**config.mk**
```make
export PLATFORM = asap7
export DESIGN_NAME = piso_serializer_flat
export DESIGN_NICKNAME = d
export VERILOG_FILES = /design/src/rtl/piso_serializer_if.sv /design/src/rtl/piso_serializer.sv /design/src/flat_wrapper.sv
export SDC_FILE = /design/constraint.sdc
export NUM_CORES = 1
export LEC_CHECK = 0
export BUFFER_PORTS_ARGS = -buffer_cell BUFx2_ASAP7_75t_R
export CAP_MARGIN = 10
export CORE_MARGIN = 2.5
export CORE_UTILIZATION = 49
export CORNER = WC
export DETAILED_ROUTE_END_ITERATION = 7
export HOLD_SLACK_MARGIN = 12.0
export PLACE_DENSITY_LB_ADDON = 0.3
export SLEW_MARGIN = 20
export SYNTH_ARGS = -nofsm -noshare
export SYNTH_HDL_FRONTEND = slang
export SYNTH_SLANG_ARGS = --single-unit
```
**constraint.sdc**
```tcl
# times in ps, capacitances in fF
create_clock -name clk -period 275 [get_ports clk]
set_input_delay 55 -clock clk [delete_from_list [all_inputs] [get_ports clk]]
set_output_delay 55 -clock clk [all_outputs]
set_load 2 [all_outputs]
```
**src/rtl/piso_serializer_if.sv**
```systemverilog
// Handshake and serial-output bundle for piso_serializer.
// master = word producer / observer side, slave = the serializer itself.
interface piso_serializer_if #(
    parameter int WIDTH = 8
);
    // Load handshake: a word moves on a rising edge where load_valid && load_ready.
    // The producer holds data_in and load_valid stable until that edge, and
    // load_ready never depends on load_valid within the same cycle.
    logic [WIDTH-1:0] data_in;
    logic             load_valid;
    logic             load_ready;
    logic             dout;
    logic             dout_valid;
    logic             busy;
    logic             frame_done;
    logic [1:0]       dbg_state;

    modport master (
        output data_in,
        output load_valid,
        input  load_ready,
        input  dout,
        input  dout_valid,
        input  busy,
        input  frame_done,
        input  dbg_state
    );

    modport slave (
        input  data_in,
        input  load_valid,
        output load_ready,
        output dout,
        output dout_valid,
        output busy,
        output frame_done,
        output dbg_state
    );
endinterface

```
**src/rtl/piso_serializer.sv**
```systemverilog
// MSB-first parallel-to-serial shifter; dout idles at 0 so a downstream ones counter is undisturbed.
// Optional trailing even-parity bit is enabled by defining SER_PARITY_EN.
module piso_serializer #(
    parameter int WIDTH = 8
) (
    input  logic                 clk,
    input  logic                 reset,
    piso_serializer_if.slave     bus
);
    localparam int            CW   = (WIDTH > 1) ? $clog2(WIDTH) : 1;
    localparam logic [CW-1:0] LAST = CW'(WIDTH - 1);

`ifdef SER_PARITY_EN
    typedef enum logic [1:0] {IDLE = 2'd0, SHIFT = 2'd1, PAR = 2'd2} state_e;
`else
    typedef enum logic [1:0] {IDLE = 2'd0, SHIFT = 2'd1} state_e;
`endif

    state_e           state_q, state_d;
    logic [WIDTH-1:0] shift_q, shift_d;
    logic [CW-1:0]    cnt_q, cnt_d;
`ifdef SER_PARITY_EN
    logic             par_q, par_d;
`endif
    logic             dout_q, dout_d;
    logic             dout_valid_q, dout_valid_d;
    logic             busy_q, busy_d;
    logic             frame_done_q, frame_done_d;
    logic             load_ready_q, load_ready_d;
    logic             accept;

    // Ready comes from a flop, so acceptance never forms an input-to-output path.
    assign accept = bus.load_valid && load_ready_q;

    always_comb begin
        state_d = state_q;
        shift_d = shift_q;
        cnt_d   = cnt_q;
`ifdef SER_PARITY_EN
        par_d   = par_q;
`endif
        case (state_q)
            IDLE: begin
                if (accept) begin
                    state_d = SHIFT;
                    shift_d = bus.data_in;
                    cnt_d   = '0;
`ifdef SER_PARITY_EN
                    par_d   = ^bus.data_in;
`endif
                end
            end
            SHIFT: begin
                shift_d = {shift_q[WIDTH-2:0], 1'b0};
                if (cnt_q == LAST) begin
`ifdef SER_PARITY_EN
                    state_d = PAR;
`else
                    if (accept) begin
                        state_d = SHIFT;
                        shift_d = bus.data_in;
                        cnt_d   = '0;
                    end else begin
                        state_d = IDLE;
                        cnt_d   = '0;
                    end
`endif
                end else begin
                    cnt_d = cnt_q + CW'(1);
                end
            end
`ifdef SER_PARITY_EN
            PAR: begin
                if (accept) begin
                    state_d = SHIFT;
                    shift_d = bus.data_in;
                    cnt_d   = '0;
                    par_d   = ^bus.data_in;
                end else begin
                    state_d = IDLE;
                    cnt_d   = '0;
                end
            end
`endif
            default: begin
                state_d = IDLE;
                cnt_d   = '0;
            end
        endcase
    end

    // Outputs are precomputed from next state so they leave straight from flops.
    always_comb begin
        dout_d       = 1'b0;
        dout_valid_d = (state_d != IDLE);
        busy_d       = (state_d != IDLE);
        frame_done_d = 1'b0;
        if (state_d == SHIFT) begin
            dout_d = shift_d[WIDTH-1];
        end
`ifdef SER_PARITY_EN
        if (state_d == PAR) begin
            dout_d       = par_d;
            frame_done_d = 1'b1;
        end
`else
        if ((state_d == SHIFT) && (cnt_d == LAST)) begin
            frame_done_d = 1'b1;
        end
`endif
        load_ready_d = (state_d == IDLE) || frame_done_d;
    end

    always_ff @(posedge clk or posedge reset) begin
        if (reset) begin
            state_q      <= IDLE;
            shift_q      <= '0;
            cnt_q        <= '0;
`ifdef SER_PARITY_EN
            par_q        <= 1'b0;
`endif
            dout_q       <= 1'b0;
            dout_valid_q <= 1'b0;
            busy_q       <= 1'b0;
            frame_done_q <= 1'b0;
            load_ready_q <= 1'b1;
        end else begin
            state_q      <= state_d;
            shift_q      <= shift_d;
            cnt_q        <= cnt_d;
`ifdef SER_PARITY_EN
            par_q        <= par_d;
`endif
            dout_q       <= dout_d;
            dout_valid_q <= dout_valid_d;
            busy_q       <= busy_d;
            frame_done_q <= frame_done_d;
            load_ready_q <= load_ready_d;
        end
    end

    assign bus.dout       = dout_q;
    assign bus.dout_valid = dout_valid_q;
    assign bus.busy       = busy_q;
    assign bus.frame_done = frame_done_q;
    assign bus.load_ready = load_ready_q;
    assign bus.dbg_state  = state_q;
endmodule

```
**src/flat_wrapper.sv**
```systemverilog
// flat-port wrapper written by rule: the top's interface ports become plain ports
module piso_serializer_flat 
#(
    parameter int WIDTH = 8
)
  (clk, reset, bus_data_in, bus_load_valid, bus_load_ready, bus_dout, bus_dout_valid, bus_busy, bus_frame_done, bus_dbg_state);
  piso_serializer_if #(.WIDTH(WIDTH)) bus_i ();
  input  logic clk;
  input  logic reset;
  input wire logic [$bits(bus_i.data_in)-1:0] bus_data_in;
  input wire logic [$bits(bus_i.load_valid)-1:0] bus_load_valid;
  output wire logic [$bits(bus_i.load_ready)-1:0] bus_load_ready;
  output wire logic [$bits(bus_i.dout)-1:0] bus_dout;
  output wire logic [$bits(bus_i.dout_valid)-1:0] bus_dout_valid;
  output wire logic [$bits(bus_i.busy)-1:0] bus_busy;
  output wire logic [$bits(bus_i.frame_done)-1:0] bus_frame_done;
  output wire logic [$bits(bus_i.dbg_state)-1:0] bus_dbg_state;
  assign bus_i.data_in = bus_data_in;
  assign bus_i.load_valid = bus_load_valid;
  assign bus_load_ready = bus_i.load_ready;
  assign bus_dout = bus_i.dout;
  assign bus_dout_valid = bus_i.dout_valid;
  assign bus_busy = bus_i.busy;
  assign bus_frame_done = bus_i.frame_done;
  assign bus_dbg_state = bus_i.dbg_state;
  piso_serializer #(.WIDTH(WIDTH)) u_core (.clk(clk), .reset(reset), .bus(bus_i));
endmodule
```
==> impl_metrics.ini, run 1 <==
[synthesis]
post-synth-top-count-cell = DFFASRHQNx1
ys_seq_area_frac = 0.434
avgSynthCellArea_um2 = 0.140
async_flop_share = 1.00
yosysTopAreaCell = DFFASRHQNx1
postSynthRegisterBits = 14
synth_top_area_share = 0.434
synth_area_um2 = 12.2
ys.flop_type = DFFASRHQNx1
synth_area_leaders = DFFASRHQNx1, AO21x1, AO221x1
yosysWarnings = 1
synth_cells = 87
synthTopCellsByCount = DFFASRHQNx1, AO21x1, INVx1, AND3x1
synth_cell_types = 23

[grt]
grt_usage = 0.0306
grt_max_degree = 15
first_global_vias = 857
grt_first_pass_wirelength_um = 397
overflow = 0

[critical_path]
end_kind = flop
path_cells = NOR3x2, AND3x4, NOR2x2, AO221x1
r2r_setup_slack_ps = -27
start_kind = flop
worst-path-max-fanout = 7
path_delay_family = simple AND/OR/NAND/NOR gates
reg2reg_depth = 4
critical_path_buf_inv_count = 0
cp-startpoint = u_core.cnt_q[1]
r2r-end = u_core.shift_q[2]
rr_startpoint = u_core.cnt_q[1]
cpPeakStageDelay_ps = 110
setup.worst_path.class = flop to flop
required_ps = 309
crit_arrival_ps = 336
cp_slowest_cell = DFFASRHQNx1

[route]
route.detailed.drc = 0
vias = 889
via_per_inst = 5.45
detail-route-antenna-nets = 0
drtIter0Drc = 19
first_pass_iters = 2
routed_wl_um = 247
route.detailed.wl_per_inst_um = 1.52

[job]
drv_cap = 0

[clock_network]
clkTransAtPathRegs_ps = 39
tritoncts = done
numClockSinks = 14
cts_made_buffers = 3
h-tree-depth = 1
cts_buffer_depth = 2
root_buffer = BUFx2
clkLatencyLatePin_ps = 62

[floorplan]
rows = 17
die_width_um = 9.99
core_area_um2 = 22.6
io_pins = 18
die_h_um = 9.99
initial_utilization = 0.542
die_area_um2 = 99.9

[hold_path]
worstHoldPathType = input port to async pin

[sta]
maxClockFrequency_ghz = 3.31
slew_headroom = 0.410
drv_slew = 0
hold_viol_final = 0
rsz0062_at_grt = yes
setup_viol = 15
finalWorstSetupSlack_ps = -27.1
finalCritPeriodShare = 1.10
finalClockSkew_ps = 4.59
tightest_slew_ps = 189
period_minus_slack_ps = 302

[power]
power_density_mw_per_mm2 = 15200
ir_drop_mv = 6.00
total_leakage_power_nw = 183
fin_total_pwr_w = 0.000251

[final_layout]
area_growth_pct = 35.1
drive_gt1_frac = 0.403
fin_nets = 141
antennaDiodeCount = 0
utilization = 0.732

[status]
violations = negative setup slack
outcome = complete, but fails checks

[place]
routabilityCongestion = 0.472
dp_hpwl_um = 192
port_buffers = 16
sequential cells by signal, summed over array words and instances, names as in the netlist:
| signal | count |
|---|---|
| u_core.bus.dout | 1 |
| u_core.bus.load_ready | 1 |
| u_core.cnt_q | 3 |
| u_core.bus.frame_done | 1 |
| u_core.bus.dbg_state | 1 |
| u_core.shift_q | 7 |
cells by family (layout without fill, tap and decap cells):
group / Yosys count / after routing / synth area share
simple gates: 27 / 27 / 0.226
compound gates: 22 / 22 / 0.197
buf+inv: 22 / 51 / 0.136
flops: 14 / 14 / 0.434
other cells: 2 / 15 / 0.00716
layer usage:
layer  wire (um)  track usage  vias to the layer above
M5             9      0.00944                        0
M6             0            0                        0
M7             0            0                        -
M3           115       0.0597                       55
M4            26       0.0158                       12
M2            96       0.0636                      469
M1             -            -                      353
layout make-up:
class / instances / area, um2
inverters: 13 / 0.598
clock buffers: 4 / 0.394
tie cells: 15 / 0.656
flip-flops and latches: 14 / 5.31
repair buffers: 34 / 3.13
fillers: 120 / 6.05
multi-input cells: 49 / 5.42
well taps: 34 / 0.991
worst max path at each step:
stage,endpoint,slack [ps],cells after the start
2_1_floorplan,u_core.shift_q[2],-26,5
3_3_place_gp,u_core.shift_q[2],-18,4
3_5_place_dp,u_core.shift_q[3],-20,4
4_1_cts,bus_load_ready,-25,3
5_1_grt,bus_load_ready,-39,3
6_report,u_core.shift_q[2],-27,4
power by group:
| group | switching [W] | leakage, nW | internal [W] |
|---|---|---|---|
| combinational | 0.0000666 | 147 | 0.0000768 |
| sequential | 0.0000111 | 29.2 | 0.0000635 |
| clock | 0.0000150 | 6.13 | 0.0000183 |
| total | 0.0000927 | 183 | 0.000158 |
placed cells by master (no fill, tap or decap), drive strengths merged, types with 2 or more instances in the layout:
cell type,Yosys,routed
AND3,10,10
INV,13,13
DFFASRHQN,14,14
AND2,6,6
OAI21,2,2
NOR2,4,4
NAND2,4,4
BUF,9,38
AO221,6,6
AO21,11,11
TIEHI,1,14
metrics by stage:
step	std cells	cell area [um2]	setup TNS [ps]	hold WS [ps]	setup slack, ps
finish	163	16.5	-272	31.5	-27.1
detailed placement	154	15.0	-133	108	-20.2
floorplan	100	12.7	-198	72.5	-25.9
CTS	162	16.2	-268	33.0	-24.7
global placement	154	15.0	-106	105	-17.5
global route	163	16.5	-413	32.9	-39.2
what timing repair did:
| action | CTS | global route |
|---|---|---|
| setup endpoints to repair | 13 | 15 |
| hold buffers | 0 | 0 |
| resized for setup | 15 | 6 |
| pin swaps | 5 | 6 |
| setup buffers | 5 | 1 |
Power figures use the tool's default switching activity.
==> run 2, diff against run 1 <==
Settings changed: ABC_AREA set to 1, CORE_UTILIZATION 49 to 58.
Clock period 275 ps to 380 ps, I/O delays scaled along.
==> impl_metrics.ini, run 2 <==
[floorplan]
die_width_um = 9.63
io_pins = 18
die_h_um = 9.63
rows = 16
initial_utilization = 0.633
core_area_um2 = 19.6
die_area_um2 = 92.6

[final_layout]
drive_gt1_frac = 0.320
area_growth_pct = 22.8
largest_reg_flops = 8
final_cell_mix = BUFx2, DFFASRHQNx1, TIEHIx1
fin_nets = 134
final_common_cell = BUFx2
top_register = u_core.shift_q
largestRegisters = u_core.shift_q: 8 flops, u_core.cnt_q: 3 flops
antennaDiodeCount = 0

[synthesis]
post-synth-top-count-cell = DFFASRHQNx1
synth_top_area_share = 0.458
ys.flop_type = DFFASRHQNx1
synth_area_leaders = DFFASRHQNx1, AOI21x1, AND2x2
avgSynthCellArea_um2 = 0.138
yosysTopAreaCell = DFFASRHQNx1
async_flop_share = 1.00
yosysWarnings = 1
postSynthRegisterBits = 15
synth_area_um2 = 12.4
synth_cell_types = 25
synth_cells = 90
synthTopCellsByCount = DFFASRHQNx1, INVx1, AOI21x1, AND2x2, NAND2x1
ys_seq_area_frac = 0.458

[sta]
drv_slew = 0
slew_headroom = 0.379
finalCritPeriodShare = 0.961
finalClockSkew_ps = 4.77
setup-tns-final_ps = 0
hold_viol_final = 0
maxClockFrequency_ghz = 2.74
period_minus_slack_ps = 365
rsz0062_at_grt = no
timing.hold.ws_ps = 42.3
tightest_slew_ps = 199
setup_viol = 0

[status]
outcome = completed

[clock_network]
cts_hold_buf = 0
numClockSinks = 15
tritoncts = done
root_buffer = BUFx2
cts_setup_buffers = 0
clkLatencyLatePin_ps = 61
clkTransAtPathRegs_ps = 39
cts_buffer_depth = 2
cts_made_buffers = 3
h-tree-depth = 1
ctsResizeCount = 0

[critical_path]
rr_startpoint = u_core.cnt_q[1]
cpPeakStageDelay_ps = 124
start_kind = flop
path_cells = INVx1, BUFx2
r2r_setup_slack_ps = 30
reg2reg_depth = 5
required_ps = 304
setup.worst_path.class = flop to output pin
cp-startpoint = u_core.bus.load_ready
worst-path-max-fanout = 5
crit_arrival_ps = 289
cp_slowest_cell = DFFASRHQNx1
r2r-end = u_core.shift_q[6]
end_kind = output pin

[hold_path]
hold_start = bus_data_in[3]
worstHoldPathType = input port to flop
hold_depth = 3
holdPathEnd = u_core.shift_q[3]

[route]
vias = 824
routed_wl_um = 211
route.detailed.wl_per_inst_um = 1.37
first_pass_iters = 2
drtIter0Drc = 10
detail-route-antenna-nets = 0
via_per_inst = 5.35
route.detailed.drc = 0

[grt]
grt_first_pass_wirelength_um = 346
first_global_vias = 755
grt_max_degree = 16
grt_usage = 0.0294
overflow = 0

[power]
total_leakage_power_nw = 126
power_density_mw_per_mm2 = 13400
ir_drop_mv = 5.64

[job]
drv_cap = 0

[place]
routabilityCongestion = 0.475
dp_hpwl_um = 184
port_buffers = 16
run 2: logic make-up after synthesis:
| kind of cell | after synthesis | synth area share |
|---|---|---|
| simple gates | 28 | 0.223 |
| buf+inv | 22 | 0.0987 |
| flops | 15 | 0.458 |
| compound gates | 23 | 0.213 |
| other cells | 2 | 0.00705 |
run 2: how the worst max path moves through the flow:
stage	endpoint	cells after the start
CTS	bus_load_ready	2
detailed placement	u_core.shift_q[6]	5
global route	bus_load_ready	2
floorplan	u_core.shift_q[6]	5
global placement	u_core.shift_q[6]	5
finish	bus_load_ready	2
run 2: cell type report:
| cell class | count | area [um2] |
|---|---|---|
| sequential | 15 | 5.69 |
| multi-input combinational | 51 | 5.41 |
| fill | 105 | 4.36 |
| timing repair buffer | 18 | 1.33 |
| tap | 32 | 0.933 |
| inverter | 18 | 0.889 |
| tie | 16 | 0.700 |
| clock buffer | 4 | 0.292 |
run 2: worst max-delay path: cells and delay by family, from the launching register on:
kind / cells / cell delay [ps]
DFF: 1 / 124
buffers and inverters: 2 / 102
run 2: routing by layer:
metal	GRT usage	vias to the layer above	wire (um)
M4	0.0188	12	28
M6	0	0	0
M7	0	-	0
M5	0.0145	0	14
M2	0.0617	437	75
M1	-	325	-
M3	0.0506	50	92
run 2: where the power goes:
group	switching [W]	internal [W]	total (W)
combinational	0.0000653	0.0000465	0.000112
sequential	0.0000120	0.0000615	0.0000735
clock	0.0000107	0.00000831	0.0000191
run 2: metrics by stage:
step / power (W) / setup slack (ps) / std cells / instance area [um2] / util
final: 0.000204 / 15.0 / 154 / 15.2 / 0.778
after CTS: 0.000205 / 15.4 / 154 / 15.2 / 0.778
after floorplan: 0.000170 / 45.9 / 104 / 13.0 / -
after detailed placement: 0.000187 / 34.9 / 150 / 14.9 / 0.763
after global placement: 0.000185 / 44.2 / 150 / 14.9 / 0.763
after global routing: 0.000213 / 5.16 / 154 / 15.2 / 0.778
==> run 3, diff against run 2 <==
==> constraint.sdc (replaced) <==
# times in ps, capacitances in fF
create_clock -name clk -period 380 [get_ports clk]
set_input_delay 38 -clock clk [delete_from_list [all_inputs] [get_ports clk]]
set_output_delay 38 -clock clk [all_outputs]
set_load 2 [all_outputs]
==> impl_metrics.ini, run 3 (same netlist as run 2, synthesis figures left out) <==
[status]
outcome = completed

[sta]
timing.hold.ws_ps = 18.9
setup-tns-final_ps = 0
period_minus_slack_ps = 346
setup_viol = 0
drv_slew = 0
hold_viol_final = 0
rsz0062_at_grt = no
maxClockFrequency_ghz = 2.89
slew_headroom = 0.605
finalCritPeriodShare = 0.910
tightest_slew_ps = 126
finalClockSkew_ps = 5.29

[floorplan]
die_area_um2 = 92.6
rows = 16
initial_utilization = 0.633
core_area_um2 = 19.6
die_h_um = 9.63
io_pins = 18
die_width_um = 9.63

[clock_network]
cts_made_buffers = 3
tritoncts = done
ctsResizeCount = 0
h-tree-depth = 1
numClockSinks = 15
clkTransAtPathRegs_ps = 41
cts_buffer_depth = 2
root_buffer = BUFx2
clkLatencyLatePin_ps = 63

[grt]
first_global_vias = 816
overflow = 0
grt_max_degree = 15
use_m4 = 0.0188
m3_usage = 0.0618
grt_first_pass_wirelength_um = 388
grt-busiest-layer = M2
grt_usage = 0.0334
m2_usage = 0.0659

[hold_path]
hold_start = bus_data_in[0]
worstHoldPathType = input port to flop

[final_layout]
largestRegisters = u_core.shift_q: 8 flops, u_core.cnt_q: 3 flops
final_area_um2 = 15.8
multi_input_area_um2 = 5.41
area_growth_pct = 27.4
final_common_cell = BUFx2
fin_nets = 142
final_cell_mix = BUFx2, DFFASRHQNx1, TIEHIx1
utilization = 0.807
antennaDiodeCount = 0
regArea_um2 = 5.69
final.fill_count = 92
top_register = u_core.shift_q
largest_reg_flops = 8
drive_gt1_frac = 0.362

[critical_path]
r2r-end = u_core.shift_q[6]
setup.worst_path.class = flop to flop
cp-startpoint = u_core.cnt_q[1]
crit_arrival_ps = 383
cp-endpoint = u_core.shift_q[6]
start_kind = flop
rr_startpoint = u_core.cnt_q[1]
r2r_setup_slack_ps = 34
required_ps = 417
worst-path-max-fanout = 7
end_kind = flop
reg2reg_depth = 5

[power]
ir_drop_mv = 5.75
power_density_mw_per_mm2 = 13000
total_leakage_power_nw = 133

[route]
route.detailed.wl_per_inst_um = 1.40
drtIter0Drc = 6
first_pass_iters = 4
via_per_inst = 5.25
vias = 851
detail-route-antenna-nets = 0
route.detailed.drc = 0
routed_wl_um = 227

[place]
post_dp_cell_area_um2 = 15.0
routabilityCongestion = 0.479
port_buffers = 16
dp_hpwl_um = 191

[job]
drv_cap = 0
## run 3: worst min path at each step
| stage | slack (ps) | cells after the start | end |
|---|---|---|---|
| 2_1_floorplan | 48 | 2 | u_core.shift_q[1] |
| 3_3_place_gp | 43 | 2 | u_core.bus.load_ready |
| 3_5_place_dp | 43 | 2 | u_core.bus.load_ready |
| 4_1_cts | 19 | 3 | u_core.shift_q[0] |
| 5_1_grt | 18 | 3 | u_core.shift_q[0] |
| 6_report | 19 | 3 | u_core.shift_q[0] |
## run 3: where the power goes
group	switching [W]	internal, W
Sequential	0.0000116	0.0000615
Combinational	0.0000658	0.0000470
Clock	0.0000111	0.00000831
Total	0.0000885	0.000117
## run 3: what timing repair did
| item | 4_1_cts | 5_1_grt |
|---|---|---|
| setup buffers | 0 | 0 |
| endpoints found under the hold margin | 6 | 0 |
| hold buffers | 7 | 0 |
## run 3: metal layers
metal,up-vias,wire [um]
M2,437,77
M3,54,108
M1,341,-
M5,0,16
M6,0,0
M7,-,0
M4,19,25
## run 3: through the flow
| stage | power, W | worst slack, ps | instances |
|---|---|---|---|
| floorplan | 0.000170 | 45.9 | 104 |
| global placement | 0.000184 | 43.8 | 151 |
| detailed placement | 0.000187 | 34.6 | 151 |
| CTS | 0.000206 | 32.2 | 162 |
| global route | 0.000215 | 17.5 | 162 |
| finish | 0.000205 | 34.1 | 162 |
## run 3: final cells by class
class / count / area share
Clock buffer: 4 / 0.0185
Inverter: 18 / 0.0563
Multi-Input combinational cell: 51 / 0.342
Sequential cell: 15 / 0.360
Tap cell: 32 / 0.0590
Tie cell: 16 / 0.0443
Timing Repair Buffer: 26 / 0.120
## run 3: worst max-delay path, stage by stage (launching register included)
cell and delay (ps):
DFFASRHQNx1 119, NOR2x2 39, NAND2x2 33, OAI21x1 52, OR2x2 58, NAND2x2 18
